==> src/rtl/seq_pattern_tx.sv <==
// Serial bit-pattern generator: sends a PAT_W-bit pattern MSB-first, rep+1 times,
// with GAP_LEN idle cycles between frames. All outputs are registered.
module seq_pattern_tx #(
  parameter int               PAT_W   = 4,
  parameter logic [PAT_W-1:0] DEF_PAT = 4'b1101,
  parameter int               CNT_W   = 4,
  parameter int               GAP_LEN = 0
) (
  input  logic             clk,
  input  logic             rst,
  input  logic             start,
  input  logic             use_def,
  input  logic [PAT_W-1:0] pat_in,
  input  logic [CNT_W-1:0] rep,
  input  logic             abort,
  output logic             pout,
  output logic             pvalid,
  output logic             sof,
  output logic             busy,
  output logic             done
);

  localparam int BIT_W = $clog2(PAT_W);
  localparam int GAP_W = (GAP_LEN > 1) ? $clog2(GAP_LEN) : 1;
  localparam logic [BIT_W-1:0] BIT_MSB  = BIT_W'(PAT_W - 1);
  localparam logic [GAP_W-1:0] GAP_INIT = (GAP_LEN > 1) ? GAP_W'(GAP_LEN - 1) : '0;

  typedef enum logic [1:0] {
    IDLE  = 2'd0,
    SHIFT = 2'd1,
    GAP   = 2'd2
  } state_t;

  state_t           state, state_d;
  logic [PAT_W-1:0] pat, pat_d;
  logic [BIT_W-1:0] bit_idx, bit_d;
  logic [CNT_W-1:0] repcnt, rep_d;
  logic [GAP_W-1:0] gap_cnt, gap_d;
  logic             pout_d, pvalid_d, sof_d, busy_d, done_d;

  always_ff @(posedge clk or posedge rst) begin
    if (rst) begin
      state   <= IDLE;
      pat     <= '0;
      bit_idx <= '0;
      repcnt  <= '0;
      gap_cnt <= '0;
      pout    <= 1'b0;
      pvalid  <= 1'b0;
      sof     <= 1'b0;
      busy    <= 1'b0;
      done    <= 1'b0;
    end else begin
      state   <= state_d;
      pat     <= pat_d;
      bit_idx <= bit_d;
      repcnt  <= rep_d;
      gap_cnt <= gap_d;
      pout    <= pout_d;
      pvalid  <= pvalid_d;
      sof     <= sof_d;
      busy    <= busy_d;
      done    <= done_d;
    end
  end

  // bit_idx names the bit currently on pout; the gap counter counts down to zero.
  always_comb begin
    state_d  = state;
    pat_d    = pat;
    bit_d    = bit_idx;
    rep_d    = repcnt;
    gap_d    = gap_cnt;
    pout_d   = 1'b0;
    pvalid_d = 1'b0;
    sof_d    = 1'b0;
    busy_d   = 1'b0;
    done_d   = 1'b0;
    case (state)
      IDLE: begin
        if (start && !abort) begin
          pat_d    = use_def ? DEF_PAT : pat_in;
          rep_d    = rep;
          bit_d    = BIT_MSB;
          pout_d   = pat_d[PAT_W-1];
          pvalid_d = 1'b1;
          sof_d    = 1'b1;
          busy_d   = 1'b1;
          state_d  = SHIFT;
        end
      end
      SHIFT: begin
        if (abort) begin
          state_d = IDLE;
        end else if (bit_idx != '0) begin
          bit_d    = bit_idx - BIT_W'(1);
          pout_d   = pat[bit_d];
          pvalid_d = 1'b1;
          busy_d   = 1'b1;
        end else if (repcnt == '0) begin
          state_d = IDLE;
          done_d  = 1'b1;
        end else begin
          rep_d = repcnt - CNT_W'(1);
          if (GAP_LEN == 0) begin
            bit_d    = BIT_MSB;
            pout_d   = pat[PAT_W-1];
            pvalid_d = 1'b1;
            sof_d    = 1'b1;
            busy_d   = 1'b1;
          end else begin
            state_d = GAP;
            gap_d   = GAP_INIT;
            busy_d  = 1'b1;
          end
        end
      end
      GAP: begin
        if (abort) begin
          state_d = IDLE;
        end else if (gap_cnt == '0) begin
          state_d  = SHIFT;
          bit_d    = BIT_MSB;
          pout_d   = pat[PAT_W-1];
          pvalid_d = 1'b1;
          sof_d    = 1'b1;
          busy_d   = 1'b1;
        end else begin
          gap_d  = gap_cnt - GAP_W'(1);
          busy_d = 1'b1;
        end
      end
      default: state_d = IDLE;
    endcase
  end

endmodule

==> config.mk <==
export PLATFORM = ihp-sg13g2
export DESIGN_NAME = seq_pattern_tx
export DESIGN_NICKNAME = d
export VERILOG_FILES = /design/src/rtl/seq_pattern_tx.sv
export SDC_FILE = /design/constraint.sdc
export NUM_CORES = 1
export LEC_CHECK = 0
export ABC_CLOCK_PERIOD_IN_PS = 1200
export BUFFER_PORTS_ARGS = -buffer_cell sg13g2_buf_2
export CAP_MARGIN = 0
export CORE_AREA = 20 20 83 86
export DETAILED_ROUTE_END_ITERATION = 7
export DIE_AREA = 0 0 103 106
export PLACE_DENSITY_LB_ADDON = 0.12
export RECOVER_POWER = 25
export SLEW_MARGIN = 20
export SYNTH_ARGS = -nofsm -noshare
export SYNTH_HDL_FRONTEND = slang
export SYNTH_SLANG_ARGS = --single-unit
==> constraint.sdc <==
create_clock -name clk -period 1.2 [get_ports clk]
set_input_delay 0.06 -clock clk [delete_from_list [all_inputs] [get_ports clk]]
set_output_delay 0.06 -clock clk [all_outputs]
set_load 0.01 [all_outputs]
# --- Word-level counts from Yosys, hierarchy flattened ---
# Index checks and enable logic that the tools add are counted.
word_totals:
  regBits: 18
  input_bits: 13
  word_cells: 85
classes:
  n_addsub: 3
  order_cmp: 1
  n_eq_ne: 12
  muxes: 46
  n_bitwise: 1
  n_reduce_logical: 12
op_table:
  columns: ["cell", "count"]
  rows:
  - ["2-bit two-way mux", 12]
  - ["1-bit two-way mux", 21]
  - ["4-bit two-way mux", 5]
  - ["2-bit != test (second input constant)", 6]
  - ["3-bit != test (second input constant)", 4]
  - ["1-bit one-hot mux with 3 select lines", 4]
  - ["2-bit one-hot mux with 3 select lines", 2]
  - ["4-bit one-hot mux with 2 select lines", 1]
  - ["6-bit AND reduction", 1]
  - ["5-bit AND reduction", 1]
  - ["4-bit zero test", 1]
  - ["2-bit AND reduction", 2]
  - ["4-bit AND reduction", 1]
  - ["2-bit nonzero test", 2]
  - ["4-bit by 1-bit subtractor with 4-bit output (second input constant)", 1]
  - ["2-bit by 3-bit < comparator with 1-bit output (second input constant)", 1]
  - ["3-bit nonzero test", 1]
  - ["1-bit binary-select mux with 2-bit select", 1]
  - ["2-bit by 1-bit equality test with 1-bit output (second input constant)", 1]
  - ["2-bit equality test (second input constant)", 1]
  - ["2-bit zero test", 1]
  - ["2-bit by 1-bit subtractor with 2-bit output (second input constant)", 1]
  - ["1-bit logical AND", 1]
  - ["1-bit zero test", 1]
  - ["other kinds (2)", 2]

# --- Depth between registers and ports, before layout ---
# Gate-level depths: netlist of the first run.
depth:
  depth_word: 6
  mapped_depth: 6
  ltp_nobuf: 4

# --- Worst setup path after synthesis of the first run ---
# Ideal clock, no wire load.
synth_timing:
  path_kind: "flip-flop to flip-flop"
  from: "reg repcnt[0]"
  to: "reg repcnt[1]"
  arrival_time_ps: 792
  slack_ps: 286
  path_stages_with_launch: 5
  n_path_buf: 0
  period_less_slack_ps: 914
  path_cell_list: "dfrbpq_1 or4_1 nand3_1 nor2b_2 mux2_1"
synth_via:
  elab_chain_len: 5
synth_rtl:
  columns: ["element", "line_no", "rtl"]
  rows:
  - ["start: declaration", "37", "logic [CNT_W-1:0] repcnt, rep_d;"]
  - ["start signal: assignment", "57", "repcnt <= rep_d;"]
  - ["4-bit by 1-bit subtractor with 4-bit output", "104", "rep_d = repcnt - CNT_W'(1);"]
  - ["4-bit two-way mux", "100", "end else if (repcnt == '0) begin"]
  - ["4-bit two-way mux", "95", "end else if (bit_idx != '0) begin"]
  - ["4-bit two-way mux", "93", "if (abort) begin"]
  - ["4-bit one-hot mux with 2 select lines", "79", "case (state)"]
# Several ways; a longest one is shown, not always the timed one. The select of a mux whose other input is x is not followed.
# A chain may end at the register's enable or synchronous reset.

# --- Final worst setup path of the first run ---
layout_timing:
  from: "reg repcnt[0]"
  to: "reg repcnt[2]"
# Same word-level chain as after synthesis.

==> impl_metrics.yaml, run 1 <==
yosys:
  synth-simple-area-share_pct: 15.6
  synth_compound_area_share_pct: 13.9
  synth_comb_area_leader: "simple AND/OR/NAND/NOR gates"
  syn-cell-area_um2: 1400
  syn_nets: 90
  synth.distinct_cells: 27
  synth_area_leaders: "dfrbpq_1, o21ai_1, inv_1, mux2_1, buf_16"
  ys_seq_area_share_pct: 52.7
  synth_common_cells: "dfrbpq_1, o21ai_1, inv_1"
  yosysTopAreaCell: "dfrbpq_1"
  yosys_register_bits: 15
  syn_area_per_cell_um2: 18.1
  synth_xor_area_share_pct: 1.04
  synth_ff_type: "dfrbpq_1"
  muxShareOfSynthArea_pct: 8.06
  synth_cells: 77
  yosys_warnings: 1
  synth_top_cell_area_share_pct: 52.7
power_and_ir_drop:
  cellLeakagePower_nw: 143
  p_sw_share_pct: 21.5
  comb_power_share_pct: 17.1
  clockPowerShare_pct: 15.4
  p_per_area_nw_per_um2: 829
  p_sw_mw: 0.278
  vdd_ir_drop_max_v: 0.00427
  internal_power_mw: 1.02
  power_mw: 1.30
  pwr-share-seq_pct: 67.4
cells_and_area:
  drive_gt1_share_pct: 24.8
  n_antenna_cell: 0
  nNetsFinal: 115
  area_growth_pct: 12.0
sta:
  setup_slack_ns: 0.193
  max_freq_mhz: 993
  fin_crit_sh_pct: 83.9
  finalCriticalPeriod_ns: 1.01
  clock_skew_ns: 0.00704
  slew_viol_final: 0
  final_hold_viol_count: 0
  whs_ns: 0.0793
  tightest_slew_ns: 0.282
  slew_headroom_pct: 88.8
  setup_viol: 0
  tns_ns: 0
  drv_fanout: 0
  rsz0062_at_grt: "no"
detailed_routing:
  viasPerCell: 5.79
  drt_iter0_markers: 28
  drc: 0
  num_vias: 585
  drtAntennaViolNets: 0
  firstDrtPassIters: 4
  wl_um: 2310
  wl_per_cell_um: 22.9
cts:
  ctsResizeCount: 0
  cts.sinks: 15
  hold_buffers: 0
  cts_tree: "done"
  cts-root-buf: "buf_2"
  htree_levels: 2
  cts_buffers: 5
  post-cts-setup-buffers: 0
  clock_latency_ns: 0.18
  cts_buffer_depth: 2
  path_clk_slew_ns: 0.05
critical_path:
  crit_type: "reg2reg"
  endpoint_kind: "flip-flop"
  worst-path-max-fanout: 6
  required_ns: 1.27
  r2r_slack_ns: 0.19
  cp.arrival_ns: 1.08
  cp-start-kind: "flip-flop"
global_route:
  antenna_found_initial: 0
  grt_overflow: 0
  grt_pass1_vias: 649
  grt_use_total_pct: 3.35
  grt_first_pass_wirelength_um: 3800
  grt_max_degree: 9
run_status:
  status: "complete, no violations"
floorplan:
  die_y_um: 106
  core_um2: 3770
  core.rowCount: 16
  start_util_pct: 37.0
  fp.dieW_um: 103
  taps: 0
  ios: 18
  die_area_um2: 10900
hold_path:
  hold_path_class: "in2reg"
placed_design:
  place_ws_ns: 0.200
  port_buffers: 17
  gp_congestion: 0.487
  dp_hpwl_um: 1800
run:
  cap_viol_max_count: 0
[registers in the layout, summed over array words and instances, names as in the netlist]
signal,cells
pat,4
repcnt,4
bit_idx,2
busy,1
done,1
pout,1
sof,1
state,1
[through the flow]
| stage | utilization [%] | instances | area (um^2) |
|---|---|---|---|
| 2_1_floorplan | - | 77 | 1400 |
| 3_3_place_gp | 40.1 | 95 | 1510 |
| 3_5_place_dp | 40.1 | 95 | 1510 |
| 4_1_cts | 41.4 | 101 | 1560 |
| 5_1_grt | 41.4 | 101 | 1560 |
| 6_report | 41.4 | 101 | 1560 |
[layout by cell type (no fill, tap or decap), types with 2 or more instances in the layout]
master	n
nor2_1	4
nand3_1	2
nand2b_1	2
mux2_1	3
a22oi_1	2
buf_1	4
nand2_1	2
nor2b_2	2
dfrbpq_1	15
buf_2	22
o21ai_1	15
nor2b_1	4
inv_1	11
[power by group through the flow]
stage / combinational (mW) / sequential [mW] / clock (mW)
6_report: 0.222 / 0.874 / 0.200
5_1_grt: 0.250 / 0.889 / 0.228
4_1_cts: 0.224 / 0.874 / 0.206
3_5_place_dp: 0.220 / 0.886 / 0
3_3_place_gp: 0.222 / 0.882 / 0
2_1_floorplan: 0.186 / 0.866 / 0
[area by class of cell]
type	count	area, um^2
Sequential cell	15	735
Multi-Input combinational cell	49	539
Timing Repair Buffer	21	183
Fill cell	245	2210
Clock inverter	1	5.44
Inverter	10	54.4
Clock buffer	5	45.4
[layer usage]
layer	share of wire (%)	routed length (um)	track usage, %
Metal5	0	0	0
Metal4	0.043	1	0
Metal3	48	1110	5.92
Metal2	52	1200	7.72
[worst paths after layout]
kind	start	endpoint	cells after the start
worst min register to register	pat[2]$_DFFE_PP0P_	pat[2]$_DFFE_PP0P_	2
min in group asynchronous	rst	busy$_DFF_PP0_	2
worst min-delay path	pat_in[2]	pat[2]$_DFFE_PP0P_	3
worst max register to register	repcnt[0]$_DFFE_PP0P_	repcnt[2]$_DFFE_PP0P_	4
max in group asynchronous	rst	sof$_DFF_PP0_	3
worst max-delay path	repcnt[0]$_DFFE_PP0P_	repcnt[2]$_DFFE_PP0P_	4
[worst max-delay path: stages (launching register included)]
cell	delay (ns)
dfrbpq_1	0.23
or4_1	0.25
nand3_1	0.07
nor2b_2	0.16
mux2_1	0.18
[cells by family after synthesis]
logic type                count (synthesis)
AOI/OAI and AO/OA                        20
xor gates and xnor gates                  1
buffers and inverters                    13
DFF                                      15
muxes                                     5
and+or+nand+nor                          23
Note: power is estimated with default switching activity, not from simulation.
==> run 2, diff against run 1 <==
- ABC_CLOCK_PERIOD_IN_PS: 1200 -> 1000
- clock period: 1.2 -> 1 ns (I/O delays scaled with it)
==> run 2 against run 1 <==
Effect of this change: sequential cell count stayed put; worst setup slack worse by 0.13 ns; critical path depth stayed put; routed wire length is 0.82% lower; cell count is 8.9% higher.
==> impl_metrics.yaml, run 2 (synthesized netlist as in run 1, its figures left out) <==
run_status:
  status: "complete, no violations"
global_route:
  grt_max_degree: 9
  antenna_found_initial: 0
  grt_first_pass_wirelength_um: 3740
  grt_pass1_vias: 664
  grt_overflow: 0
  grt_use_total_pct: 3.31
cells_and_area:
  n_antenna_cell: 0
  seq_area_um2: 737
  multi_input_area_um2: 539
  drive_gt1_share_pct: 23.6
  final_cell_area_um2: 1630
  most-common-layout-cells: "buf_2, o21ai_1, dfrbpq_1"
  area_growth_pct: 16.8
  fillerInstances: 247
  layout_commonest_cell: "buf_2"
  top_regs: "pat: 4 flops, repcnt: 4 flops, bit_idx: 2 flops"
  nNetsFinal: 124
cts:
  cts_tree: "done"
  cts_buffer_depth: 2
  cts.sinks: 15
  htree_levels: 2
  cts-root-buf: "buf_2"
  path_clk_slew_ns: 0.05
  cts_buffers: 5
  hold_buffers: 0
  clock_latency_ns: 0.18
floorplan:
  ios: 18
  taps: 0
  core.rowCount: 16
  die_area_um2: 10900
  start_util_pct: 37.0
  die_y_um: 106
  core_um2: 3770
  fp.dieW_um: 103
sta:
  fin_crit_sh_pct: 94.1
  rsz0062_at_grt: "no"
  tightest_slew_ns: 0.219
  drv_fanout: 0
  slew_viol_final: 0
  slew_headroom_pct: 91.3
  clock_skew_ns: 0.00392
  max_freq_mhz: 1060
  final_hold_viol_count: 0
  setup_viol: 0
  finalCriticalPeriod_ns: 0.941
  whs_ns: 0.0720
  tns_ns: 0
power_and_ir_drop:
  cellLeakagePower_nw: 139
  p_per_area_nw_per_um2: 972
  vdd_ir_drop_max_v: 0.00264
critical_path:
  crit_type: "reg2reg"
  worst-path-max-fanout: 4
  reg2reg_to: "repcnt[1]$_DFFE_PP0P_"
  cp-endpoint: "repcnt[1]$_DFFE_PP0P_"
  cp-start-kind: "flip-flop"
  required_ns: 1.07
  reg2reg_from: "repcnt[1]$_DFFE_PP0P_"
  r2r_slack_ns: 0.06
  rr_worst_depth: 4
  endpoint_kind: "flip-flop"
  cp.arrival_ns: 1.01
  worstSetupStartpoint: "repcnt[1]$_DFFE_PP0P_"
placed_design:
  dp_hpwl_um: 1820
  port_buffers: 17
  gp_congestion: 0.487
  placed_area_um2: 1570
detailed_routing:
  drtAntennaViolNets: 0
  drt_iter0_markers: 44
  wl_um: 2290
  drc: 0
  viasPerCell: 5.50
  firstDrtPassIters: 2
  wl_per_cell_um: 20.8
  num_vias: 605
hold_path:
  min_from: "pat_in[2]"
  hold_path_class: "in2reg"
run:
  cap_viol_max_count: 0
## run 2: final cells by class
class | count | share of cell area (%)
Sequential cell | 15 | 45.2
Multi-Input combinational cell | 49 | 33.1
Timing Repair Buffer | 30 | 15.3
Inverter | 10 | 3.34
Clock buffer | 5 | 2.78
Clock inverter | 1 | 0.334
## run 2: how the worst min path moves through the flow
stage	to	slack [ns]	depth (start not counted)
floorplan	bit_idx[0]$_DFFE_PP0P_	0.18	2
CTS	pat[2]$_DFFE_PP0P_	0.07	3
finish	pat[2]$_DFFE_PP0P_	0.07	3
global route	repcnt[3]$_DFFE_PP0P_	0.06	3
global placement	pat[2]$_DFFE_PP0P_	0.25	3
detailed placement	pat[2]$_DFFE_PP0P_	0.25	3
## run 2: what timing repair did
action                                  CTS  global route
resized for setup                         0             1
endpoints found under the setup margin    0             2
setup buffers                             0             3
## run 2: metrics by stage
| stage | std cells | total power [mW] | worst slack, ns | utilization [%] |
|---|---|---|---|---|
| 4_1_cts | 107 | 1.59 | 0.0245 | 43.0 |
| 3_5_place_dp | 101 | 1.36 | 0.0386 | 41.6 |
| 5_1_grt | 110 | 1.67 | 0.00382 | 43.2 |
| 6_report | 110 | 1.58 | 0.0590 | 43.2 |
| 2_1_floorplan | 77 | 1.26 | 0.0865 | - |
| 3_3_place_gp | 101 | 1.35 | 0.0724 | 41.6 |
## run 2: critical path: stages (launching register included)
cell and delay, ns:
dfrbpq_1 0.19, or4_1 0.23, nand3_1 0.07, nor2b_2 0.16, mux2_1 0.18
## run 2: power breakdown
group | total [mW] | internal (mW) | switching [mW]
Sequential | 1.02 | 0.971 | 0.0483
Clock | 0.231 | 0.102 | 0.129
Combinational | 0.335 | 0.179 | 0.155
Total | 1.58 | 1.25 | 0.333
## run 2: per-layer routing
metal   track usage [%]  part of all wire (%)  wire, um
Metal5                0                     0         0
Metal4                0                  0.61        14
Metal3             5.73                    47      1070
Metal2             7.82                    53      1210
==> run 3, diff against run 2 <==
- CELL_PAD_IN_SITES_DETAIL_PLACEMENT: not set -> 1
- CELL_PAD_IN_SITES_GLOBAL_PLACEMENT: not set -> 2
- CORE_AREA: 20 20 83 86 -> not set
- CORE_MARGIN: not set -> 20
- CORE_UTILIZATION: not set -> 35
- DIE_AREA: 0 0 103 106 -> not set
- MAX_ROUTING_LAYER: not set -> Metal4
==> run 3 against run 2 <==
Effect of this change: register-to-register slack worse by 0.03 ns; hold slack worse by 0.0016 ns; utilization is 3.0 points higher; routed wire length is 12% higher; critical path depth stayed put; critical endpoint is now repcnt[2]$_DFFE_PP0P_; largest power group unchanged; highest routed layer unchanged.
==> impl_metrics.yaml, run 3 (synthesized netlist as in run 1, its figures left out) <==
run_status:
  status: "complete, no violations"
critical_path:
  worst-path-max-fanout: 4
  critPathMaxStageDelay_ns: 0.23
  crit_type: "reg2reg"
  cp.buffers_inverters: 0
  required_ns: 1.06
  crit_slowest_cell: "or4_1"
  endpoint_kind: "flip-flop"
  path_cells: "or4_1 -> nand3_1 -> nor2b_2 -> mux2_1"
  cp-start-kind: "flip-flop"
  cp.arrival_ns: 1.03
  cp_top_family: "simple AND/OR/NAND/NOR gates"
placed_design:
  dp_hpwl_um: 2050
  place_ws_ns: 0.0560
  port_buffers: 17
  dp_cells: 101
  placed_area_um2: 1570
  gp_congestion: 0.603
cts:
  path_clk_slew_ns: 0.06
  cts-root-buf: "buf_2"
  htree_levels: 2
  cts.sinks: 15
  cts_buffers: 5
  hold_buffers: 0
  cts_buffer_depth: 2
  cts_tree: "done"
  clock_latency_ns: 0.18
power_and_ir_drop:
  cellLeakagePower_nw: 116
  p_per_area_nw_per_um2: 971
  power_mw: 1.60
  vdd_ir_drop_max_v: 0.00452
floorplan:
  core_um2: 3570
  ios: 18
  core.rowCount: 15
  taps: 0
  die_y_um: 103
  start_util_pct: 39.1
  fp.dieW_um: 103
  die_area_um2: 10600
sta:
  max_freq_mhz: 1040
  finalCriticalPeriod_ns: 0.966
  fin_crit_sh_pct: 96.6
  slew_headroom_pct: 91.0
  tightest_slew_ns: 0.225
  setup_slack_ns: 0.0340
  drv_fanout: 0
  slew_viol_final: 0
  clock_skew_ns: 0.0112
  setup_viol: 0
  final_hold_viol_count: 0
global_route:
  grt_pass1_vias: 702
  grt_first_pass_wirelength_um: 4030
  grt_use_total_pct: 5.02
  grt_overflow: 0
  antenna_found_initial: 0
  grt_max_degree: 9
detailed_routing:
  wl_um: 2570
  metal3_length_um: 1310
  drtAntennaViolNets: 0
  wl_per_cell_um: 22.9
  viasPerCell: 5.81
  firstDrtPassIters: 4
  metal4WireLength_um: 10
  drt_iter0_markers: 33
  drc: 0
  wirelength_metal2_um: 1250
  num_vias: 651
cells_and_area:
  layout_commonest_cell: "buf_2"
  final_util_pct: 46.2
  fillerInstances: 264
  top_regs: "pat: 4 flops, repcnt: 4 flops, bit_idx: 2 flops"
  area_growth_pct: 18.1
  n_antenna_cell: 0
  nNetsFinal: 126
  final_cell_area_um2: 1650
  fin_cells: 112
  most-common-layout-cells: "buf_2, o21ai_1, buf_1"
  drive_gt1_share_pct: 25.0
run:
  cap_viol_max_count: 0
hold_path:
  hold_path_class: "in2reg"
run 3: cell types whose count changed in the layout (fill, tap and decap cells not counted), sizes merged:
cell,before,now
buf,35,37
run 3: area by class of cell:
class,instances,area [um^2],share of cell area [%]
timing repair buffer,32,265,16.1
multi-input combinational,49,539,32.7
sequential,15,738,44.8
clock buffer,5,45.4,2.75
clock inverter,1,5.44,0.330
inverter,10,54.4,3.30
run 3: through the flow:
| step | hold WS [ns] | TNS, ns |
|---|---|---|
| 2_1_floorplan | 0.180 | 0 |
| 3_3_place_gp | 0.247 | 0 |
| 3_5_place_dp | 0.249 | 0 |
| 4_1_cts | 0.0652 | 0 |
| 5_1_grt | 0.0579 | -0.0138 |
| 6_report | 0.0703 | 0 |
run 3: timing repair:
action                     in CTS  in global routing
gates resized for setup         0                  3
setup buffers                   0                  5
setup endpoints to repair       0                  5
run 3: final timing paths:
check | startpoint | end | slack (ns) | cells after the start
min reg2reg | pat[3]$_DFFE_PP0P_ | pat[3]$_DFFE_PP0P_ | 0.30 | 2
min in group asynchronous | rst | repcnt[3]$_DFFE_PP0P_ | 0.24 | 2
max | repcnt[1]$_DFFE_PP0P_ | repcnt[2]$_DFFE_PP0P_ | 0.03 | 4
max in group asynchronous | rst | sof$_DFF_PP0_ | 0.47 | 3
max reg2reg | repcnt[1]$_DFFE_PP0P_ | repcnt[2]$_DFFE_PP0P_ | 0.03 | 4
min | rep[3] | repcnt[3]$_DFFE_PP0P_ | 0.07 | 3
run 3: routing by layer:
metal	part of all wire (%)	GRT usage (%)	up-vias
Metal5	0	-	-
Metal4	0.39	0	0
Metal3	51	6.71	4
Metal2	49	7.77	299
Metal1	-	-	348
run 3: power by group:
group	switching, mW	internal (mW)
clock	0.134	0.102
combinational	0.161	0.177
sequential	0.0524	0.972
run 3: worst register-to-register path, stage delays in order, from the launching register on:
cell and delay [ns]:
dfrbpq_2 0.20, or4_1 0.23, nand3_1 0.07, nor2b_2 0.16
mux2_1 0.19
